## src/rtl/riscv_branch_pkg.sv

```systemverilog
`default_nettype none
// ---------------------------------------------------------------------------
// riscv_branch_pkg : funct3 encodings and legality helper for conditional
//                    branches.
// Rev 1.0
// ---------------------------------------------------------------------------
package riscv_branch_pkg;

  localparam logic [2:0] F3_BEQ  = 3'b000;
  localparam logic [2:0] F3_BNE  = 3'b001;
  localparam logic [2:0] F3_BLT  = 3'b100;
  localparam logic [2:0] F3_BGE  = 3'b101;
  localparam logic [2:0] F3_BLTU = 3'b110;
  localparam logic [2:0] F3_BGEU = 3'b111;

  function automatic logic is_branch_legal(input logic [2:0] funct3);
    case (funct3)
      F3_BEQ, F3_BNE, F3_BLT, F3_BGE, F3_BLTU, F3_BGEU: return 1'b1;
      default:                                          return 1'b0;
    endcase
  endfunction

endpackage
`default_nettype wire

```

## src/rtl/branch_cond_eval.sv

```systemverilog
`default_nettype none
// ---------------------------------------------------------------------------
// branch_cond_eval : combinational condition evaluation for the six
//                    conditional-branch types.
// Rev 1.0
// ---------------------------------------------------------------------------
module branch_cond_eval
  import riscv_branch_pkg::*;
#(
  parameter int XLEN = 32
) (
  input  logic [XLEN-1:0] rs1,
  input  logic [XLEN-1:0] rs2,
  input  logic [2:0]      funct3,
  output logic            eq,
  output logic            lt,
  output logic            taken,
  output logic            illegal
);

  logic w_baseCond;

  assign eq         = (rs1 == rs2);
  // funct3[1] selects the unsigned flavour (BLTU/BGEU)
  assign lt         = funct3[1] ? (rs1 < rs2) : ($signed(rs1) < $signed(rs2));
  assign w_baseCond = funct3[2] ? lt : eq;
  assign illegal    = !is_branch_legal(funct3);
  assign taken      = !illegal && (w_baseCond ^ funct3[0]);

endmodule
`default_nettype wire

```

## src/rtl/branch_resolve_unit.sv

```systemverilog
`default_nettype none
// ---------------------------------------------------------------------------
// branch_resolve_unit : registered branch resolution with target adder,
//                       mispredict redirect, flush and saturating counters.
// Rev 1.0
// ---------------------------------------------------------------------------
module branch_resolve_unit
  import riscv_branch_pkg::*;
#(
  parameter int XLEN       = 32,
  parameter int CNT_W      = 16,
  parameter int INST_BYTES = 4
) (
  input  logic             clk,
  input  logic             rst,
  input  logic             in_valid,
  output logic             in_ready,
  input  logic [XLEN-1:0]  rs1,
  input  logic [XLEN-1:0]  rs2,
  input  logic [2:0]       funct3,
  input  logic [XLEN-1:0]  pc,
  input  logic [XLEN-1:0]  imm,
  input  logic             pred_taken,
  input  logic             flush,
  input  logic             clr_stats,
  output logic             out_valid,
  input  logic             out_ready,
  output logic             taken,
  output logic             mispredict,
  output logic [XLEN-1:0]  redirect_pc,
  output logic             br_eq,
  output logic             br_lt,
  output logic             illegal,
  output logic [CNT_W-1:0] branch_cnt,
  output logic [CNT_W-1:0] mispred_cnt
);

  logic            w_eq;
  logic            w_lt;
  logic            w_taken;
  logic            w_illegal;
  logic            w_accept;
  logic            w_mispredict;
  logic [XLEN-1:0] w_target;
  logic [XLEN-1:0] w_fallthrough;

  logic             r_outValid;
  logic             r_taken;
  logic             r_mispredict;
  logic [XLEN-1:0]  r_redirectPc;
  logic             r_brEq;
  logic             r_brLt;
  logic             r_illegal;
  logic [CNT_W-1:0] r_branchCnt;
  logic [CNT_W-1:0] r_mispredCnt;

  branch_cond_eval #(
    .XLEN(XLEN)
  ) u_condEval (
    .rs1    (rs1),
    .rs2    (rs2),
    .funct3 (funct3),
    .eq     (w_eq),
    .lt     (w_lt),
    .taken  (w_taken),
    .illegal(w_illegal)
  );

  assign w_target      = pc + imm;
  assign w_fallthrough = pc + XLEN'(INST_BYTES);
  assign w_mispredict  = w_taken ^ pred_taken;

  // Single output slot: a consumed slot can be refilled on the same edge
  assign in_ready = !r_outValid || out_ready;
  assign w_accept = in_valid && in_ready && !flush;

  always_ff @(posedge clk or posedge rst) begin
    if (rst) begin
      r_outValid   <= 1'b0;
      r_taken      <= 1'b0;
      r_mispredict <= 1'b0;
      r_redirectPc <= '0;
      r_brEq       <= 1'b0;
      r_brLt       <= 1'b0;
      r_illegal    <= 1'b0;
      r_branchCnt  <= '0;
      r_mispredCnt <= '0;
    end else begin
      if (flush) begin
        r_outValid <= 1'b0;
      end else if (w_accept) begin
        r_outValid   <= 1'b1;
        r_taken      <= w_taken;
        r_mispredict <= w_mispredict;
        r_redirectPc <= w_taken ? w_target : w_fallthrough;
        r_brEq       <= w_eq;
        r_brLt       <= w_lt;
        r_illegal    <= w_illegal;
      end else if (out_ready) begin
        r_outValid <= 1'b0;
      end

      // Clear beats a coincident accept
      if (clr_stats) begin
        r_branchCnt  <= '0;
        r_mispredCnt <= '0;
      end else if (w_accept) begin
        if (r_branchCnt != '1) begin
          r_branchCnt <= r_branchCnt + 1'b1;
        end
        if (w_mispredict && (r_mispredCnt != '1)) begin
          r_mispredCnt <= r_mispredCnt + 1'b1;
        end
      end
    end
  end

  assign out_valid   = r_outValid;
  assign taken       = r_taken;
  assign mispredict  = r_mispredict;
  assign redirect_pc = r_redirectPc;
  assign br_eq       = r_brEq;
  assign br_lt       = r_brLt;
  assign illegal     = r_illegal;
  assign branch_cnt  = r_branchCnt;
  assign mispred_cnt = r_mispredCnt;

endmodule
`default_nettype wire

```

## config.mk

```make
export PLATFORM = ihp-sg13g2
export DESIGN_NAME = branch_resolve_unit
export DESIGN_NICKNAME = d
export VERILOG_FILES = /design/src/rtl/riscv_branch_pkg.sv /design/src/rtl/branch_cond_eval.sv /design/src/rtl/branch_resolve_unit.sv
export SDC_FILE = /design/constraint.sdc
export NUM_CORES = 1
export LEC_CHECK = 0
export BUFFER_PORTS_ARGS = -buffer_cell sg13g2_buf_4
export CORE_ASPECT_RATIO = 0.9
export CORE_MARGIN = 20
export CORE_UTILIZATION = 45
export CTS_CLUSTER_DIAMETER = 150
export DETAILED_ROUTE_END_ITERATION = 8
export GPL_TIMING_DRIVEN = 1
export PLACE_DENSITY = 0.75
export SYNTH_ARGS = -nofsm -noshare
export SYNTH_HDL_FRONTEND = slang
export SYNTH_SLANG_ARGS = --single-unit
```

## constraint.sdc

```tcl
create_clock -name clk -period 3.9 [get_ports clk]
set_input_delay 0.585 -clock clk [delete_from_list [all_inputs] [get_ports clk]]
set_output_delay 0.585 -clock clk [all_outputs]
set_load 0.02 [all_outputs]
```

==> results of run 1 <==
## stage by stage
stage	instances	cell area, sq um	utilization
after detailed placement	1125	14750	0.5662
after CTS	1152	15550	0.5970
after floorplan	940	12080	-
final	1152	15550	0.5970
after global routing	1152	15550	0.5970
after global placement	1125	14750	0.5662
## layout make-up
| class | count | area share |
|---|---|---|
| Clock buffer | 17 | 0.04817 |
| Clock inverter | 10 | 0.003499 |
| Inverter | 44 | 0.01540 |
| Timing Repair Buffer | 254 | 0.2156 |
| Multi-Input combinational cell | 757 | 0.4969 |
| Sequential cell | 70 | 0.2205 |
## how the worst min path moves through the flow
stage,end,cells past startpoint,startpoint
6_report,redirect_pc[23],2,redirect_pc[23]
5_1_grt,redirect_pc[18],2,redirect_pc[18]
4_1_cts,redirect_pc[1],2,redirect_pc[1]
3_5_place_dp,redirect_pc[1],2,redirect_pc[1]
3_3_place_gp,illegal,2,illegal
2_1_floorplan,illegal,2,illegal
## cells in the mapped netlist, types with 33 or more instances
| cell type | count |
|---|---|
| nand4_1 | 42 |
| nand2b_1 | 47 |
| buf_1 | 39 |
| dfrbpq_1 | 70 |
| xnor2_1 | 53 |
| xor2_1 | 56 |
| nand3_1 | 33 |
| a21oi_1 | 47 |
| o21ai_1 | 89 |
| nor2b_1 | 34 |
| nand2_1 | 84 |
| nor2_1 | 87 |
| inv_1 | 44 |
## report_power, final
part | total, uW | switching, uW | internal [uW]
registers | 1120 | 37.1 | 1080
logic | 624 | 322 | 302
clock network | 882 | 261 | 620
total | 2620 | 620 | 2000
## kinds of logic (layout without fill, tap and decap cells)
family          after synthesis  count (layout)
flops                        70              70
compound gates              183             183
buf+inv                     113             325
xor+xnor                    109             109
mux                          11              11
simple gates                454             454
## sequential cells by signal, indices dropped and copies added, names as in the netlist
name	cells
mispredict	1
br_lt	1
redirect_pc	32
taken	1
out_valid	1
illegal	1
branch_cnt	16
mispred_cnt	16
br_eq	1
## critical path: stages
cell,delay (ps)
buf_4,70
nand2b_1,100
nand4_1,160
nor4_1,350
nand4_1,270
or4_1,250
and4_1,110
mux2_1,160
and4_1,270
xnor2_1,230
buf_1,220
nand4_1,170
xor2_1,140
nor2_1,60
## layout by cell type (no fill, tap or decap), types with 11 or more instances in the layout
cell	instances
a21o_1	14
a21oi_1	47
a221oi_1	20
a22oi_1	13
and2_1	31
and3_1	11
buf_1	46
buf_16	16
buf_4	208
dfrbpq_1	70
inv_1	54
nand2_1	84
nand2b_1	47
nand3_1	33
nand4_1	42
nor2_1	87
nor2b_1	34
nor3_1	28
nor4_1	11
o21ai_1	89
or2_1	13
xnor2_1	53
xor2_1	56
## metal layers
metal	global-route usage	vias to the layer above
Metal5	0	-
Metal4	0	0
Metal1	-	3678
Metal2	0.2314	3105
Metal3	0.1484	124
==> out/summary.txt, run 1 <==
Critical path startpoint category: input pin
Failing checks: fanout limit
WP data arrival: 3130 ps
Final setup fails: 0
Sequential share of the synthesized area: 0.2838
Max transition margin: 0.8419
Share of cells above drive strength 1: 0.2023
First-pass GRT wire length: 45,240 um
Seq cells post-synth: 70
Launching point of the worst reg2reg path: branch_cnt[7]
Worst IR Drop VDD: 2.017 mV
Final hold vios: 0
Mux contribution to synthesized area: 0.01682
Post-route ant nets: 0
Total Power: 2623 uW
Max-fanout violation count: 1
Critical Setup Path Class: input pin to flip-flop
Setup TNS Final: 0 ps
Tightest Hold Check Type: flip-flop to flip-flop
XOR/XNOR Fraction of Synth Area: 0.1310
Clock Latency Late Sink: 290 ps
Req. time, crit path: 4070 ps
Port Buffers: 208
Cell Pwr Density: 168.6 nW/um^2
Clock Path Buffers: 2
Status: complete, but fails checks
Fin nets: 1,282
Simple-Gate Fraction of Synth Area: 0.3394
R2R Path End: branch_cnt[10]
Tapcell Cnt: 0
Complex-gate fraction of the synthesized area: 0.1525
Largest family of logic cells by synthesized area: simple AND/OR/NAND/NOR gates
Cts repair resizes: 0
Synth area leaders: dfrbpq_1 (28%), xor2_1 (6.7%), o21ai_1 (6.7%)
Crit path capture: mispred_cnt[2]
Setup slack, reg-to-reg: 2020 ps
Via total after detailed routing: 6,907
R2R cell count: 10
Synth warn: 1
Clock skew: 6.750 ps
Hold_buf cts: 0
Clock slew at reported path FFs: 30 ps
Syn_nets: 1,078
I/O pins: 209
Final Cycle Share: 0.7594
WL Metal3: 13,250 um
CP Capture Type: flip-flop
Core area: 26,050 sq um
Residual DRC: 0
Max Cap Violations: 0
Yosys cell types: 35
Post-Route WL: 29,490 um
Leakage: 0.7642 uW
# Post-CTS Setup Buffers: 0
CTS tree: done
RSZ-0062 raised after global routing: no
Multi-input gate area: 7729 sq um
Tightest Pin Transition: 396.5 ps
Syn Inst Count: 940
H-tree levels: 4
Final hold slack: 284.9 ps
Setup slack at placement: 679.7 ps
Initial Utilization: 0.4637
Chip Height: 195.5 um
Die span in x: 212.7 um
Crit path launch: rs2[21]
Grt ovf: 0
Diodes inserted: 0
Cts bufs inserted: 17
P&R area growth vs syn: 28.74%
Final min period: 2962 ps
Fin. max-slew vios: 0
Row cnt: 40
WL Metal4: 681 um
Number of global-route vias before repair: 6,919
Root Buffer: buf_8
Max Used Layer: Metal4
Mapped Area: 12,080 sq um
Fillers: 1,446
DP Wirelength: 24,720 um
Main synth FF type: dfrbpq_1
Largest net degree at the start of global routing: 17
Synth top area share: 0.2838
Die Area: 41,580 sq um
Routed len/inst: 25.60 um
1st-iter DRT viols: 305
GRT Overall Usage: 0.09275
Metal2 WL: 15,560 um
Final WS setup: 938.4 ps
Max Fclk: 0.3377 GHz
Post-synth top area cell: dfrbpq_1
Reg area: 3429 sq um
Clock Sinks: 70
Pre-Repair DR Iteration Count: 4
CP Max Fanout: 8
Initial antenna violation count: 0
Gp weighted congestion: 0.5666
Via density: 5.996
Synthesized area per cell: 12.85 sq um
No activity file was read; power rests on OpenSTA's default activity.
==> run 2: changes to the inputs <==
PLACE_DENSITY = 0.78   (was 0.75)
clock period = 2.6 ns   (was 3.9 ns; I/O delays follow)
==> run 2 against run 1 <==
  * The flow still finishes with violations (fanout limit)
  * Sequential power is 49% higher
  * Critical endpoint is now mispred_cnt[13]
  * Via count is 3.9% higher
  * Register-to-register slack worse by 1400 ps
  * Largest cell class unchanged
  * Wire length is 1.8% higher
  * Die area stayed put
==> out/summary.txt, run 2 (synthesis gave the netlist of run 1 again) <==
CP Capture Type: flip-flop
Fin. max-slew vios: 0
Setup TNS Final: 0 ps
Post-Route WL: 30,030 um
Routed len/inst: 25.60 um
Max Fclk: 0.4112 GHz
Max Cap Violations: 0
Cts repair resizes: 0
Chip Height: 195.5 um
Share of cells above drive strength 1: 0.2089
Final setup fails: 0
P&R area growth vs syn: 30.60%
Pre-Repair DR Iteration Count: 5
Gp weighted congestion: 0.5657
Via total after detailed routing: 7,175
Die span in x: 212.7 um
Diodes inserted: 0
CP cell instances: buf_4 > xnor2_1 > nand4_1 > nor3_1 > and3_1 > nand4_1 > buf_1 > nand3b_1 > and4_1 > mux2_1 > and4_1 > xnor2_1 > buf_2 > nand4_1 > xor2_1 > nor2_1
Hold_buf cts: 0
Grt ovf: 0
Multi-input gate area: 7737 sq um
CTS tree: done
Leakage: 0.7484 uW
Post-route ant nets: 0
Cts bufs inserted: 17
Status: complete, but fails checks
Buf+Inv Stages, Crit Path: 3
Largest net degree at the start of global routing: 17
Final hold slack: 220.1 ps
Commonest non-fill, non-tap cell in the layout: buf_4
Core area: 26,050 sq um
Residual DRC: 0
Worst path max stage delay: 190 ps
Clock skew: 11.27 ps
Number of global-route vias before repair: 7,158
Initial Utilization: 0.4637
Row cnt: 40
Layout Cells excl Fill: 1,173
Most frequent cells in the layout: buf_4 (211), o21ai_1 (89), nor2_1 (87)
Tightest Hold Check Type: input pin to flip-flop
Final min period: 2432 ps
I/O pins: 209
Final WS setup: 168.1 ps
Final Cycle Share: 0.9353
Clock slew at reported path FFs: 30 ps
Worst IR Drop VDD: 6.032 mV
Tightest Pin Transition: 367.2 ps
CP max stage cell: and4_1
Switching share of total power: 0.2381
Max-fanout violation count: 1
Via density: 6.117
Reg area: 3429 sq um
Cell Pwr Density: 251.7 nW/um^2
RSZ-0062 raised after global routing: no
Clock share of power: 0.337
P_int: 3025 uW
First-pass GRT wire length: 46,540 um
DP Cell Count: 1,146
Setup slack at placement: -107.5 ps
Crit path max-delay family: simple AND/OR/NAND/NOR gates
Seq pwr share: 0.421
Clock Latency Late Sink: 290 ps
Port Buffers: 208
Initial antenna violation count: 0
Die Area: 41,580 sq um
Critical Setup Path Class: input pin to flip-flop
# Post-CTS Setup Buffers: 0
Max transition margin: 0.8536
Fin nets: 1,303
Largest register FFs: 32
WP data arrival: 2600 ps
Switch Pwr: 945.6 uW
DP Wirelength: 25,130 um
Fillers: 1,458
Clock Sinks: 70
Clock Path Buffers: 2
Tapcell Cnt: 0
H-tree levels: 4
Logic pwr share: 0.242
Total Power: 3971 uW
Failing checks: fanout limit
Final hold vios: 0
CP Max Fanout: 8
Most frequent CP cell: nand4_1
Root Buffer: buf_8
Critical path startpoint category: input pin
GRT Overall Usage: 0.09543
Req. time, crit path: 2770 ps
1st-iter DRT viols: 381
-- run 2: worst paths after layout --
kind,startpoint,endpoint,slack (ps),depth (start not counted)
max,rs2[27],mispred_cnt[13],170,16
min,flush,out_valid,220,2
max reg2reg,branch_cnt[7],branch_cnt[10],600,10
min reg2reg,redirect_pc[24],redirect_pc[24],280,2
max in group asynchronous,rst,redirect_pc[15],1500,5
min in group asynchronous,rst,branch_cnt[0],400,2
-- run 2: metal layers --
| layer | track usage | wire (um) | vias up |
|---|---|---|---|
| Metal2 | 0.2287 | 15290 | 3263 |
| Metal4 | 0.004344 | 1084 | 4 |
| Metal5 | 0 | 15 | - |
| Metal3 | 0.1567 | 13640 | 178 |
| Metal1 | - | - | 3730 |
-- run 2: stage by stage --
step,area [sq um],utilization
after floorplan,12080,-
after global placement,14970,0.5745
after detailed placement,14970,0.5745
after CTS,15770,0.6054
after global routing,15780,0.6056
final,15780,0.6056
-- run 2: layout make-up --
cell class / count / share of cell area
Inverter: 44 / 0.01518
Clock inverter: 10 / 0.003449
Multi-Input combinational cell: 757 / 0.4903
Clock buffer: 17 / 0.04749
Sequential cell: 70 / 0.2173
Timing Repair Buffer: 275 / 0.2263
-- run 2: power groups by stage --
stage / Combinational, uW / Clock (uW) / Sequential, uW
2_1_floorplan: 482 / 0 / 1740
3_3_place_gp: 944 / 0 / 1680
3_5_place_dp: 959 / 0 / 1680
4_1_cts: 964 / 1360 / 1670
5_1_grt: 1050 / 1400 / 1680
6_report: 963 / 1340 / 1670
==> run 3: changes to the inputs <==
CAP_MARGIN = 20   (was default)
PLACE_DENSITY = 0.75   (was 0.78)
clock period = 2.5 ns   (was 2.6 ns; I/O delays follow)
==> run 3 against run 2 <==
  * Clock skew grew 3.3 ps
  * Combinational power grew 7%
  * Critical endpoint is now mispred_cnt[10]
  * The run still ends with fanout limit unresolved
  * First-iteration DRC count shrank 8.7%
  * Sequential power grew 4%
  * Largest power group unchanged
  * Register-to-register slack gained 30 ps
  * Count of clock-buffer cells in the layout is the same
  * Cell count grew 3.8%
  * Final area grew 2.5%
  * Worst hold slack lost 13 ps
  * Core utilization grew 1.5 points
  * Highest routed layer is now Metal4
  * Critical path depth is the same
==> out/summary.txt, run 3 (synthesis gave the netlist of run 1 again) <==
Clock skew: 14.58 ps
Critical path startpoint category: input pin
Number of global-route vias before repair: 7,396
Root Buffer: buf_8
Metal4 usage: 0.003920
Post-Route WL: 29,730 um
Worst IR Drop VDD: 7.017 mV
R2R cell count: 10
Core area: 26,050 sq um
Post-route ant nets: 0
GRT Overall Usage: 0.09538
Fin. max-slew vios: 0
Max-fanout violation count: 1
I/O pins: 209
Residual DRC: 0
Largest register FFs: 32
RSZ-0062 raised after global routing: no
Commonest non-fill, non-tap cell in the layout: buf_4
Tapcell Cnt: 0
Critical Setup Path Class: input pin to flip-flop
WP data arrival: 2520 ps
CP Capture Type: flip-flop
Die Area: 41,580 sq um
Clock Path Buffers: 2
GR Util Metal2: 0.2254
Max Fclk: 0.4268 GHz
Failing checks: fanout limit
CP max stage cell: or4_1
Crit path max-delay family: simple AND/OR/NAND/NOR gates
Via density: 5.933
First-pass GRT wire length: 46,610 um
Chip Height: 195.5 um
Initial Utilization: 0.4637
H-tree levels: 4
P&R area growth vs syn: 33.85%
Grt Metal3 use: 0.1594
Clock Sinks: 70
Final Cycle Share: 0.9372
Share of cells above drive strength 1: 0.2054
Tightest Pin Transition: 334.7 ps
Max Cap Violations: 0
Buf+Inv Stages, Crit Path: 3
CP cell instances: buf_4 > xnor2_1 > nand4_1 > nor3_2 > and3_1 > nand4_1 > or4_1 > and4_1 > mux2_1 > and4_1 > xnor2_1 > buf_8 > buf_1 > nand4_1 > xor2_1 > nor2_1
Die span in x: 212.7 um
Via total after detailed routing: 7,221
Cell Pwr Density: 257.0 nW/um^2
DP Wirelength: 25,090 um
Final setup fails: 0
Final min period: 2343 ps
Fin nets: 1,347
Largest net degree at the start of global routing: 17
Worst path max stage delay: 250 ps
Most frequent cells in the layout: buf_4 (212), buf_1 (97), o21ai_1 (89)
1st-iter DRT viols: 348
Setup TNS Final: 0 ps
Fillers: 1,450
Stages on worst setup path: 16
GRT Max-Usage Layer: Metal2
Most frequent CP cell: nand4_1
Status: complete, but fails checks
Max transition margin: 0.8665
CTS tree: done
Row cnt: 40
Req. time, crit path: 2680 ps
Final hold vios: 0
Tightest Hold Check Type: input pin to flip-flop
Leakage: 0.7292 uW
Gp weighted congestion: 0.5583
Cts bufs inserted: 17
Initial antenna violation count: 0
Grt ovf: 0
Port Buffers: 208
Routed len/inst: 24.43 um
CP Max Fanout: 8
Pre-Repair DR Iteration Count: 4
Diodes inserted: 0
Finished Core Util: 0.6207
Clock Latency Late Sink: 300 ps
Clock slew at reported path FFs: 30 ps
Count of cells along the worst hold path: 2
==> run 3: changes by cell type in the layout (fill, tap and decap cells not counted) <==
cell	delta
nor4_1	-1
nor3_1	-1
buf_8	+3
nor4_2	+1
buf_1	+41
buf_4	+1
nor3_2	+1
buf_2	-1
==> run 3: area by class of cell <==
cell class | instances | area [sq um] | area share
Inverter | 44 | 239.5 | 0.01481
Clock inverter | 10 | 54.43 | 0.003366
Multi-Input combinational cell | 757 | 7755 | 0.4795
Clock buffer | 17 | 749.3 | 0.04634
Sequential cell | 70 | 3429 | 0.2121
Timing Repair Buffer | 319 | 3945 | 0.2439
==> run 3: what timing repair did <==
item | 4_1_cts | 5_1_grt
resized for setup | 0 | 3
endpoints found under the setup margin | 0 | 37
setup buffers | 0 | 1
endpoints found under the hold margin | 0 | 0
hold buffers | 0 | 0
==> run 3: stage by stage <==
stage | std cells | hold WS (ps) | setup slack (ps) | cell area, sq um | power [uW]
finish | 1217 | 206.7 | 156.9 | 16170 | 4156
global route | 1217 | 163.2 | 2.941 | 16170 | 4333
CTS | 1216 | 175.7 | 121.8 | 16140 | 4185
detailed placement | 1189 | 280.0 | -185.6 | 15340 | 2780
global placement | 1189 | 275.3 | -94.89 | 15340 | 2765
floorplan | 940 | 321.9 | 26.16 | 12100 | 2319
==> run 3: path summary, 6_finish.rpt <==
kind | slack, ps | startpoint | endpoint
setup / recovery | 160 | rs1[27] | mispred_cnt[10]
hold / removal | 210 | flush | out_valid
setup reg to reg | 630 | branch_cnt[7] | branch_cnt[10]
hold reg to reg | 280 | redirect_pc[6] | redirect_pc[6]
max in group asynchronous | 1440 | rst | mispredict
min in group asynchronous | 360 | rst | branch_cnt[9]
==> run 3: metal layers <==
metal / routed length (um) / vias to the layer above / share of wire
Metal1: - / 3810 / -
Metal2: 15120 / 3260 / 0.51
Metal3: 13610 / 151 / 0.46
Metal4: 995 / 0 / 0.033
Metal5: 0 / - / 0
==> run 3: report_power, final <==
part	switching [uW]	internal [uW]
logic	511	518
registers	51.1	1680
clock network	422	968
total	984	3170
